===== src/rtl/serial_adder.sv =====
// Bit-serial WIDTH-bit adder: one full-adder slice and a carry flop process the
// operands LSB-first, with valid/ready handshakes on both the operand and result sides.
module serial_adder #(
    parameter int WIDTH = 8
) (
    input  logic             clk,
    input  logic             rst,
    input  logic             in_valid,
    output logic             in_ready,
    input  logic [WIDTH-1:0] a,
    input  logic [WIDTH-1:0] b,
    input  logic             cin,
    output logic             out_valid,
    input  logic             out_ready,
    output logic [WIDTH-1:0] sum,
    output logic             cout,
    output logic             busy
);

    localparam int CW = $clog2(WIDTH + 1);

    localparam logic [1:0] IDLE = 2'd0;
    localparam logic [1:0] RUN  = 2'd1;
    localparam logic [1:0] DONE = 2'd2;

    localparam logic [CW-1:0] LAST = CW'(WIDTH - 1);

    logic [1:0]       state;
    logic [WIDTH-1:0] ra;
    logic [WIDTH-1:0] rb;
    logic [WIDTH-1:0] sreg;
    logic [WIDTH-1:0] sreg_next;
    logic             carry;
    logic [CW-1:0]    count;
    logic             s;
    logic             carry_next;

    // The single full-adder slice, always looking at bit 0 of the shifting operands.
    always_comb begin
        s          = ra[0] ^ rb[0] ^ carry;
        carry_next = (ra[0] & rb[0]) | (carry & (ra[0] ^ rb[0]));
    end

    // New sum bit enters at the MSB so that after WIDTH shifts bit 0 lands at sum[0].
    generate
        if (WIDTH == 1) begin : g_sum_w1
            assign sreg_next = s;
        end else begin : g_sum_wn
            assign sreg_next = {s, sreg[WIDTH-1:1]};
        end
    endgenerate

    // NOTE: sequential state uses non-blocking assignments so every register samples
    // the pre-edge values; blocking here would create order-dependent simulation.
    always_ff @(posedge clk or posedge rst) begin
        if (rst) begin
            state <= IDLE;
            ra    <= '0;
            rb    <= '0;
            sreg  <= '0;
            carry <= 1'b0;
            count <= '0;
        end else begin
            case (state)
                IDLE: begin
                    if (in_valid) begin
                        ra    <= a;
                        rb    <= b;
                        carry <= cin;
                        sreg  <= '0;
                        count <= '0;
                        state <= RUN;
                    end
                end
                RUN: begin
                    carry <= carry_next;
                    sreg  <= sreg_next;
                    ra    <= ra >> 1;
                    rb    <= rb >> 1;
                    count <= count + CW'(1);
                    if (count == LAST) begin
                        state <= DONE;
                    end
                end
                DONE: begin
                    if (out_ready) begin
                        state <= IDLE;
                    end
                end
                default: state <= IDLE;
            endcase
        end
    end

    assign in_ready  = (state == IDLE);
    assign out_valid = (state == DONE);
    assign busy      = (state == RUN) || (state == DONE);
    assign sum       = sreg;
    assign cout      = carry;

endmodule

===== config.mk =====
export PLATFORM = ihp-sg13g2
export DESIGN_NAME = serial_adder
export DESIGN_NICKNAME = d
export VERILOG_FILES = /design/src/rtl/serial_adder.sv
export SDC_FILE = /design/constraint.sdc
export NUM_CORES = 1
export LEC_CHECK = 0
export BUFFER_PORTS_ARGS = -buffer_cell sg13g2_buf_2
export CORE_MARGIN = 20
export CORE_UTILIZATION = 55
export CTS_CLUSTER_DIAMETER = 60
export CTS_CLUSTER_SIZE = 8
export DETAILED_ROUTE_END_ITERATION = 10
export PLACE_DENSITY = 0.82
export SLEW_MARGIN = 30
export SYNTH_ARGS = -nofsm -noshare
export SYNTH_HDL_FRONTEND = slang
export SYNTH_SLANG_ARGS = --single-unit

===== constraint.sdc =====
create_clock -name clk -period 1.35 [get_ports clk]
set_input_delay 0.135 -clock clk [delete_from_list [all_inputs] [get_ports clk]]
set_output_delay 0.135 -clock clk [all_outputs]
set_load 0.005 [all_outputs]

==> results of run 1 <==
-- per-layer routing --
layer | part of all wire, % | global-route usage [%] | vias up
Metal2 | 58 | 15.6 | 452
Metal3 | 41 | 8.12 | 8
Metal1 | - | - | 550
Metal5 | 0 | 0 | -
Metal4 | 1.3 | 0 | 0
-- flip-flops by register name, summed over array words and instances (netlist names) --
register,count
ra,8
sum,8
rb,8
cout,1
count,4
state,2
-- cells by family (layout without fill, tap and decap cells) --
logic type                count (synthesis)  count (layout)  synth area share, %
xor gates and xnor gates                  3               3                 1.60
and+or+nand+nor                          28              28                 9.07
AOI/OAI and AO/OA                        21              21                 8.27
DFF                                      31              31                 55.8
buffers and inverters                    10              59                 5.87
muxes                                    29              29                 19.3
-- cell usage after synthesis (all sizes together) --
library cell / count / area [µm²]
nand2b: 1 / 9.07
xor2: 2 / 29.0
a21oi: 1 / 9.07
buf: 6 / 138
o21ai: 11 / 99.8
and2: 7 / 63.5
dfrbpq: 31 / 1520
xnor2: 1 / 14.5
or2: 1 / 9.07
a221oi: 1 / 14.5
a21o: 8 / 102
nor4: 1 / 10.9
nor2b: 2 / 18.1
inv: 4 / 21.8
mux2: 29 / 526
nand3: 5 / 45.4
or3: 1 / 12.7
nor2: 4 / 32.7
nand2: 5 / 36.3
nor3: 1 / 9.07
-- area by class of cell --
class	count	area [µm²]
Multi-Input combinational cell	81	1040
Inverter	4	21.8
Sequential cell	31	1520
Timing Repair Buffer	45	386
Fill cell	199	1400
Clock inverter	1	5.44
Clock buffer	9	131
-- critical path, stage by stage, from the launching register on --
cell	delay, ns
dfrbpq_1	0.24
nand2b_1	0.12
buf_1	0.21
buf_1	0.15
nand2_1	0.06
buf_2	0.08
-- cell usage in the layout (no fill, tap or decap), types with 5 or more instances in the layout --
cell type,count
and2_1,7
inv_1,5
buf_1,12
nand3_1,5
o21ai_1,11
buf_2,33
buf_4,9
mux2_1,29
a21o_1,8
dfrbpq_1,31
nand2_1,5
-- worst min-delay path by stage --
stage,endpoint,cells past startpoint,startpoint
6_report,state[1],2,out_ready
5_1_grt,state[1],2,out_ready
4_1_cts,state[1],2,out_ready
3_5_place_dp,ra[7],2,ra[7]
3_3_place_gp,state[1],2,out_ready
2_1_floorplan,state[1],1,out_ready
-- stage by stage --
step                      hold WS, ns  setup WS (ns)
final                          0.0750          0.136
after global routing           0.0612         0.0241
after CTS                      0.0685          0.125
after detailed placement        0.293          0.253
after global placement          0.290          0.317
after floorplan                 0.217          0.471
-- power groups by stage --
stage | Combinational, mW | Sequential, mW | Clock [mW]
6_report | 0.990 | 1.95 | 0.453
5_1_grt | 1.10 | 1.99 | 0.506
4_1_cts | 1.00 | 1.96 | 0.465
3_5_place_dp | 0.996 | 1.97 | 0
3_3_place_gp | 0.972 | 1.95 | 0
2_1_floorplan | 0.860 | 1.92 | 0
==> reports/qor.csv, run 1 <==
stage;metric;value;unit
pwr;intPower;2.64;mW
worst_setup_path;r2r_end;sum[3];
drt;drt_iter0_drc;65;
drt;vias_per_cell;5.91;
pwr;powerDensity;1090;mW/mm²
synthesis;synthCells;122;
timing;period_share;89.9;%
pwr;p_total;3.40;mW
timing;fmax;824;MHz
timing;slew_headroom;91.1;%
drt;drt-pass1-iter-count;4;
worst_setup_path;end_kind;output port;
worst_setup_path;cp_max_fo;7;
timing;final_max_slew_viol_count;0;
pwr;switching_share;22.3;%
timing;drv_fanout;0;
drt;ant_nets;0;
pwr;power_frac_seq;57.5;%
timing;setup_tns;0;ns
global_route;grt_pass1_vias;1112;
global_route;grtUsageTotal;5.67;%
synthesis;ys_seq_elements;31;
floorplan;ioPinCount;33;
worst_setup_path;startpoint;state[1];
worst_setup_path;timing.rr.start;state[0];
final_layout;final_util;68.9;%
synthesis;avgSynthCellArea;22.3;µm²
final_layout;layout.nets;193;
cts;cts.sinks;31;
floorplan;initial_core_util;60.4;%
worst_setup_path;start_kind;flop;
global_route;overflow;0;
pwr;power_switching;759;µW
min_path;min_path_type;in -> reg;
drt;vias;1010;
worst_setup_path;arrival;1.08;ns
worst_setup_path;ff2ff_path_depth;5;
cts;path_clk_slew;0.04;ns
pwr;ir_drop;22.1;mV
placement;dpl-instance-area;0.00297;mm²
drt;metal3_length;1840;µm
floorplan;placementRows;17;
cts;postCtsSetupRepairBufs;0;
placement;numPortBuffers;32;
job;max-cap-violations;0;
worst_setup_path;path_class;reg -> out;
cts;insertion_delay;0.21;ns
drt;routed_wl;4500;µm
worst_setup_path;worstPathRequired;1.22;ns
global_route;antenna_found_initial;0;
final_layout;n_antenna_cell;0;
timing;setup_violations;0;
timing;worst_pin_slew;0.224;ns
timing;min_period;1.21;ns
cts;cts_buffer_depth;2;
worst_setup_path;r2r_slack;0.25;ns
drt;wl_metal2;2600;µm
cts;htreeDepth;3;
placement;gp_congestion;0.497;
cts;ctsResizeCount;0;
pwr;p_leak;109;nW
floorplan;tap_cells;0;
outcome;status;complete, no violations;
floorplan;die_w;110;µm
floorplan;fp.dieArea;0.0122;mm²
final_layout;final_cells;171;
synthesis;synth_nets;143;
cts;cts_buffers;9;
synthesis;netlist_area;0.00272;mm²
worst_setup_path;endpoint;busy;
cts;cts-root-buf;buf_4;
synthesis;yosys_warnings;1;
drt;drc;0;
pwr;p_comb_share;29.1;%
final_layout;drive_above_1_share;25.1;%
synthesis;ys_types;24;
timing;rsz0062_at_grt;no;
global_route;grt_pass1_wl;7340;µm
final_layout;area.growth.synth_to_final;14.1;%
floorplan;coreArea;0.00450;mm²
placement;dp_hpwl;3560;µm
floorplan;die_h;110;µm
synthesis;ys_seq_area_share;55.8;%
placement;placedCellCount;161;
drt;wl_per_cell;26.3;µm
final_layout;fin_area;0.00310;mm²
timing;hold_viol_final;0;
cts;cts_tree;done;
timing;finalClockSkew;0.00282;ns
cts;hold_buffers;0;
pwr;clockPowerShare;13.3;%
drt;dr_wl_metal4;59;µm
global_route;grt_start_max_net_pins;9;
No activity file was read; power rests on OpenSTA's default activity.
==> run 2: changes to the inputs <==
ABC_AREA = 1   (was default)
==> run 2 against run 1 <==
Effect of this change: die area fell by 2.5%; critical path depth rose by 1; combinational power barely moved; largest power group unchanged; global-route usage fell by 0.10 points; worst hold slack got worse by 0.025 ns; design area fell by 2.1%; cell count rose by 27%.
==> reports/qor.csv, run 2 <==
stage;metric;value;unit;change
synthesis;yosys_warnings;1;;unchanged
floorplan;placementRows;17;;unchanged
floorplan;die_h;109;µm;-1.3%
synthesis;ys_types;14;;-42%
worst_setup_path;end_kind;output port;;
job;max-cap-violations;0;;unchanged
cts;htreeDepth;3;;unchanged
final_layout;fin_area;0.00304;mm²;-2.1%
timing;setup_violations;0;;unchanged
floorplan;fp.dieArea;0.0119;mm²;-2.5%
floorplan;die_w;109;µm;-1.3%
synthesis;synthCells;163;;+34%
synthesis;netlist_area;0.00261;mm²;-3.9%
pwr;powerDensity;1080;mW/mm²;-1.2%
cts;cts-root-buf;buf_2;;
global_route;grt_start_max_net_pins;9;;unchanged
global_route;grtUsageTotal;5.57;%;-0.10 points
drt;drt-pass1-iter-count;4;;unchanged
timing;worst_slack;0.131;ns;-0.00466 ns
synthesis;synth_top_area_cell;dfrbpq_1;;
timing;finalClockSkew;0.0131;ns;+0.0103 ns
timing;period_share;90.3;%;+0.35 points
drt;vias;1208;;+20%
final_layout;n_antenna_cell;0;;unchanged
synthesis;synth.area.top_cells;dfrbpq_1 58%, o21ai_1 11%, a21oi_1 6.6%;;
synthesis;ys.flop_type;dfrbpq_1;;
worst_setup_path;arrival;1.08;ns;about the same
worst_setup_path;critical_path.cell_chain;inv_1 -> nor2_2 -> buf_1 -> inv_1 -> nand2_1 -> buf_2;;
timing;final_max_slew_viol_count;0;;unchanged
cts;insertion_delay;0.24;ns;+0.03 ns
cts;cts.sinks;31;;unchanged
floorplan;coreArea;0.00441;mm²;-2.1%
timing;fmax;821;MHz;-0.38%
final_layout;final_cell_mix;42 x buf_2, 31 x o21ai_1, 31 x dfrbpq_1;;
placement;gp_congestion;0.502;;+1.0%
timing;worst_pin_slew;0.231;ns;+0.00689 ns
worst_setup_path;cpPeakStageDelay;0.23;ns;about the same
drt;routed_wl;4480;µm;-0.29%
global_route;grt_pass1_vias;1243;;+12%
pwr;ir_drop;11.7;mV;-47%
floorplan;ioPinCount;33;;unchanged
timing;rsz0062_at_grt;no;;
final_layout;mostFrequentLayoutCell;buf_2;;
min_path;min_path_type;in -> reg;;
timing;hold_viol_final;0;;unchanged
cts;cts_buffers;9;;unchanged
placement;dp_hpwl;3510;µm;-1.4%
placement;numPortBuffers;32;;unchanged
drt;vias_per_cell;5.57;;-5.7%
floorplan;initial_core_util;59.2;%;-1.2 points
timing;min_period;1.22;ns;+0.00466 ns
synthesis;ys_seq_area_share;58.1;%;+2.3 points
synthesis;avgSynthCellArea;16.0;µm²;-28%
drt;drt_iter0_drc;64;;-1.5%
final_layout;area.growth.synth_to_final;16.3;%;
cts;ctsResizeCount;0;;unchanged
worst_setup_path;crit_top_cell;inv_1;;
drt;wl_per_cell;20.7;µm;-21%
placement;dpl-instance-area;0.00295;mm²;-0.55%
drt;drc;0;;unchanged
global_route;overflow;0;;unchanged
cts;hold_buffers;0;;unchanged
floorplan;tap_cells;0;;unchanged
worst_setup_path;critical-path-slowest-cell;dfrbpq_1;;
final_layout;fill_cells;222;;+12%
global_route;grt_pass1_wl;7200;µm;-1.9%
timing;drv_fanout;0;;unchanged
synthesis;ys_top_cells_by_count;31 x dfrbpq_1, 31 x o21ai_1, 20 x nand2_1;;
pwr;p_leak;102;nW;-6.5%
cts;postCtsSetupRepairBufs;0;;unchanged
worst_setup_path;path_class;reg -> out;;
worst_setup_path;r2r_slack;0.28;ns;+0.03 ns
placement;place_ws;0.304;ns;+0.0506 ns
timing;slew_headroom;90.8;%;-0.27 points
drt;ant_nets;0;;unchanged
outcome;status;complete, no violations;;
final_layout;drive_above_1_share;20.3;%;-4.9 points
synthesis;synth_nets;184;;+29%
worst_setup_path;worstPathRequired;1.22;ns;about the same
cts;path_clk_slew;0.06;ns;+0.02 ns
synthesis;ys_seq_elements;31;;unchanged
worst_setup_path;cp_max_fo;8;;+1
global_route;antenna_found_initial;0;;unchanged
worst_setup_path;start_kind;flop;;
synthesis;synth_top_area_share;58.1;%;+2.3 points
cts;cts_buffer_depth;2;;unchanged
cts;cts_tree;done;;
timing;setup_tns;0;ns;unchanged
final_layout;layout.nets;239;;+24%
-- run 2: stage by stage --
step	cells	util [%]	hold WS, ns	total power, mW
final	217	68.9	0.0498	3.29
after global routing	217	68.9	0.0210	3.52
after CTS	217	68.9	0.0414	3.31
after detailed placement	207	66.9	0.284	2.98
after global placement	207	66.9	0.276	2.91
after floorplan	163	-	0.216	2.68
-- run 2: worst paths after layout --
| kind | endpoint | cells past startpoint | from |
|---|---|---|---|
| min in group asynchronous | rb[7] | 2 | rst |
| hold / removal | state[1] | 2 | out_ready |
| setup / recovery | busy | 6 | state[0] |
| setup reg to reg | ra[3] | 7 | state[0] |
| hold reg to reg | sum[0] | 2 | sum[0] |
| max in group asynchronous | ra[3] | 3 | rst |
-- run 2: metal layers --
metal	routed length, µm	global-route usage, %	vias up	part of all wire, %
Metal5	0	0	-	0
Metal1	-	-	662	-
Metal3	1850	8.57	25	41
Metal4	90	0.121	0	2.0
Metal2	2550	14.4	521	57
-- run 2: critical path, delay by kind of cell (launching register included) --
kind	cells	cell delay, ns
buffers and inverters	4	0.44
AND/OR/NAND/NOR	2	0.19
flip-flops	1	0.23
-- run 2: cells by family (layout without fill, tap and decap cells) --
family / after synthesis / count (layout) / share of synthesized area (%)
simple gates: 56 / 56 / 16.9
compound gates: 50 / 50 / 17.4
flops: 31 / 31 / 58.1
buf+inv: 26 / 80 / 7.57
-- run 2: report_power, final --
part	switching, mW	internal (mW)
combinational	0.574	0.430
clock	0.199	0.132
sequential	0.143	1.81
-- run 2: final cells by class --
type                    count  area, µm²  area share, %
flip-flops and latches     31       1520           50.0
inverters                  18       99.8           3.28
repair buffers             52        437           14.4
multi-input cells         106        896           29.5
clock inverters             1       5.44          0.179
clock buffers               9       81.6           2.69
==> run 3: changes to the inputs <==
--- a/config.mk
+++ b/config.mk
@@ -9,4 +9,5 @@
 export BUFFER_PORTS_ARGS = -buffer_cell sg13g2_buf_2
+export CORE_ASPECT_RATIO = 0.75
 export CORE_MARGIN = 20
-export CORE_UTILIZATION = 55
+export CORE_UTILIZATION = 48
 export CTS_CLUSTER_DIAMETER = 60
@@ -14,3 +15,4 @@
 export DETAILED_ROUTE_END_ITERATION = 10
-export PLACE_DENSITY = 0.82
+export HOLD_SLACK_MARGIN = 0.02
+export PLACE_DENSITY = 0.76
 export SLEW_MARGIN = 30
==> constraint.sdc (replaced) <==
create_clock -name clk -period 1.05 [get_ports clk]
set_input_delay 0.21 -clock clk [delete_from_list [all_inputs] [get_ports clk]]
set_output_delay 0.21 -clock clk [all_outputs]
set_load 0.005 [all_outputs]
==> run 3 against run 2 <==
Effect of this change: largest power group unchanged; critical path type unchanged; die area rose by 9.6%; register-to-register slack got worse by 0.19 ns; non-clock buffer count rose by 3; design area rose by 4.7%; total power rose by 40%; critical endpoint unchanged; global-route usage fell by 0.075 points; largest cell class unchanged; clock skew fell by 0.0089 ns; worst setup slack got worse by 0.069 ns; wire length rose by 7.0%; flip-flop and latch count did not move.
==> reports/qor.csv, run 3 (same netlist as run 2, synthesis figures left out) <==
stage;metric;value;unit;change
floorplan;tap_cells;0;;unchanged
worst_setup_path;arrival;0.78;ns;-0.30 ns
cts;cts-root-buf;buf_4;;
outcome;status;complete, no violations;;
drt;wl_per_cell;21.8;µm;+5.5%
final_layout;n_antenna_cell;0;;unchanged
worst_setup_path;worstPathRequired;0.84;ns;-0.38 ns
timing;final_max_slew_viol_count;0;;unchanged
floorplan;placementRows;16;;-1
timing;worst_pin_slew;0.193;ns;-0.0379 ns
min_path;hold_path_startpoint;out_ready;;
cts;htreeDepth;3;;unchanged
pwr;ir_drop;18.4;mV;+57%
drt;drt-pass1-iter-count;4;;unchanged
cts;cts_tree;done;;
worst_setup_path;timing.rr.start;state[0];;
floorplan;ioPinCount;33;;unchanged
cts;cts_buffer_depth;2;;unchanged
worst_setup_path;start_kind;flop;;
final_layout;mostFrequentLayoutCell;buf_2;;
placement;gp_congestion;0.527;;+4.9%
worst_setup_path;startpoint;state[0];;
worst_setup_path;path_class;reg -> out;;
global_route;grt_pass1_vias;1319;;+6.1%
global_route;antenna_found_initial;0;;unchanged
drt;drc;0;;unchanged
cts;hold_buffers;0;;unchanged
worst_setup_path;cpPeakStageDelay;0.21;ns;-0.02 ns
global_route;grt_pass1_wl;7940;µm;+10%
floorplan;die_h;104;µm;-4.6%
timing;fmax;1010;MHz;
placement;numPortBuffers;32;;unchanged
drt;routed_wl;4800;µm;+7.0%
global_route;grt_start_max_net_pins;9;;unchanged
min_path;min_path_type;in -> reg;;
worst_setup_path;critical_path.cell_chain;inv_1 -> nor2_2 -> inv_2 -> nand2_1 -> buf_2;;
timing;hold_viol_final;0;;unchanged
worst_setup_path;end_kind;output port;;
floorplan;fp.dieArea;0.0130;mm²;+9.6%
worst_setup_path;critical-path-slowest-cell;dfrbpq_2;;
drt;ant_nets;0;;unchanged
timing;period_share;94.1;%;
global_route;overflow;0;;unchanged
placement;place_ws;0.0633;ns;-0.240 ns
cts;path_clk_slew;0.04;ns;-0.02 ns
final_layout;layout.nets;242;;+1.3%
floorplan;die_w;125;µm;+15%
timing;worst_slack;0.0619;ns;-0.0694 ns
final_layout;area.growth.synth_to_final;21.8;%;
global_route;grtUsageTotal;5.50;%;-0.075 points
cts;cts.sinks;31;;unchanged
placement;dp_hpwl;3700;µm;+5.4%
cts;cts_buffers;9;;unchanged
timing;slew_headroom;92.3;%;+1.5 points
drt;drt_iter0_drc;63;;-1.6%
cts;insertion_delay;0.21;ns;-0.03 ns
final_layout;drive_above_1_share;23.6;%;+3.4 points
floorplan;initial_core_util;50.8;%;-8.4 points
timing;finalClockSkew;0.00423;ns;-0.00891 ns
floorplan;coreArea;0.00514;mm²;+16%
pwr;p_leak;141;nW;+38%
job;max-cap-violations;0;;unchanged
drt;vias;1232;;+2.0%
drt;vias_per_cell;5.60;;+0.60%
timing;min_period;0.988;ns;
worst_setup_path;cp_max_fo;6;;-2
pwr;powerDensity;1450;mW/mm²;+34%
timing;setup_violations;0;;unchanged
timing;setup_tns;0;ns;unchanged
timing;drv_fanout;0;;unchanged
final_layout;final_cell_mix;35 x buf_2, 31 x o21ai_1, 30 x dfrbpq_1;;
## run 3: changes by cell type in the layout (fill, tap and decap cells not counted), sizes merged
cell,delta
buf,+3
## run 3: layout make-up
| cell class | count | area (µm²) |
|---|---|---|
| clock buffer | 9 | 131 |
| clock inverter | 1 | 5.44 |
| fill | 275 | 1960 |
| inverter | 18 | 102 |
| multi-input combinational | 106 | 896 |
| sequential | 31 | 1520 |
| timing repair buffer | 55 | 528 |
## run 3: metrics by stage
stage	hold slack [ns]	area [µm²]	util, %	total power, mW	instances
2_1_floorplan	0.272	2610	-	3.44	163
3_3_place_gp	0.281	3030	58.9	3.92	208
3_5_place_dp	0.284	3030	58.9	4.01	208
4_1_cts	0.127	3160	61.6	4.61	218
5_1_grt	0.122	3180	61.9	4.91	220
6_report	0.134	3180	61.9	4.61	220
## run 3: per-layer routing
| metal | share of wire [%] | vias to the layer above | routed length (µm) | global-route usage [%] |
|---|---|---|---|---|
| Metal5 | 0 | - | 0 | 0 |
| Metal4 | 2.8 | 0 | 132 | 0.220 |
| Metal3 | 45 | 26 | 2180 | 9.43 |
| Metal2 | 52 | 536 | 2490 | 12.8 |
| Metal1 | - | 670 | - | - |
## run 3: worst max-delay path, delay by kind of cell, from the launching register on
family        cells  cell delay, ns
flops             1            0.21
simple gates      2            0.18
buf+inv           3            0.18
## run 3: path summary, 6_finish.rpt
kind | to | slack (ns) | depth (start not counted)
max in group asynchronous | ra[3] | 0.46 | 3
hold reg to reg | count[2] | 0.30 | 2
hold / removal | state[1] | 0.13 | 2
min in group asynchronous | count[1] | 0.36 | 2
setup / recovery | busy | 0.06 | 5
setup reg to reg | ra[6] | 0.09 | 7
## run 3: power breakdown
part           switching, mW  internal (mW)  total [mW]
combinational          0.797          0.710        1.51
sequential             0.192           2.33        2.52
clock                  0.261          0.315       0.576
## run 3: timing repair
item                       CTS  global route
setup buffers                0             2
resized for setup            0             2
setup endpoints to repair    0             8
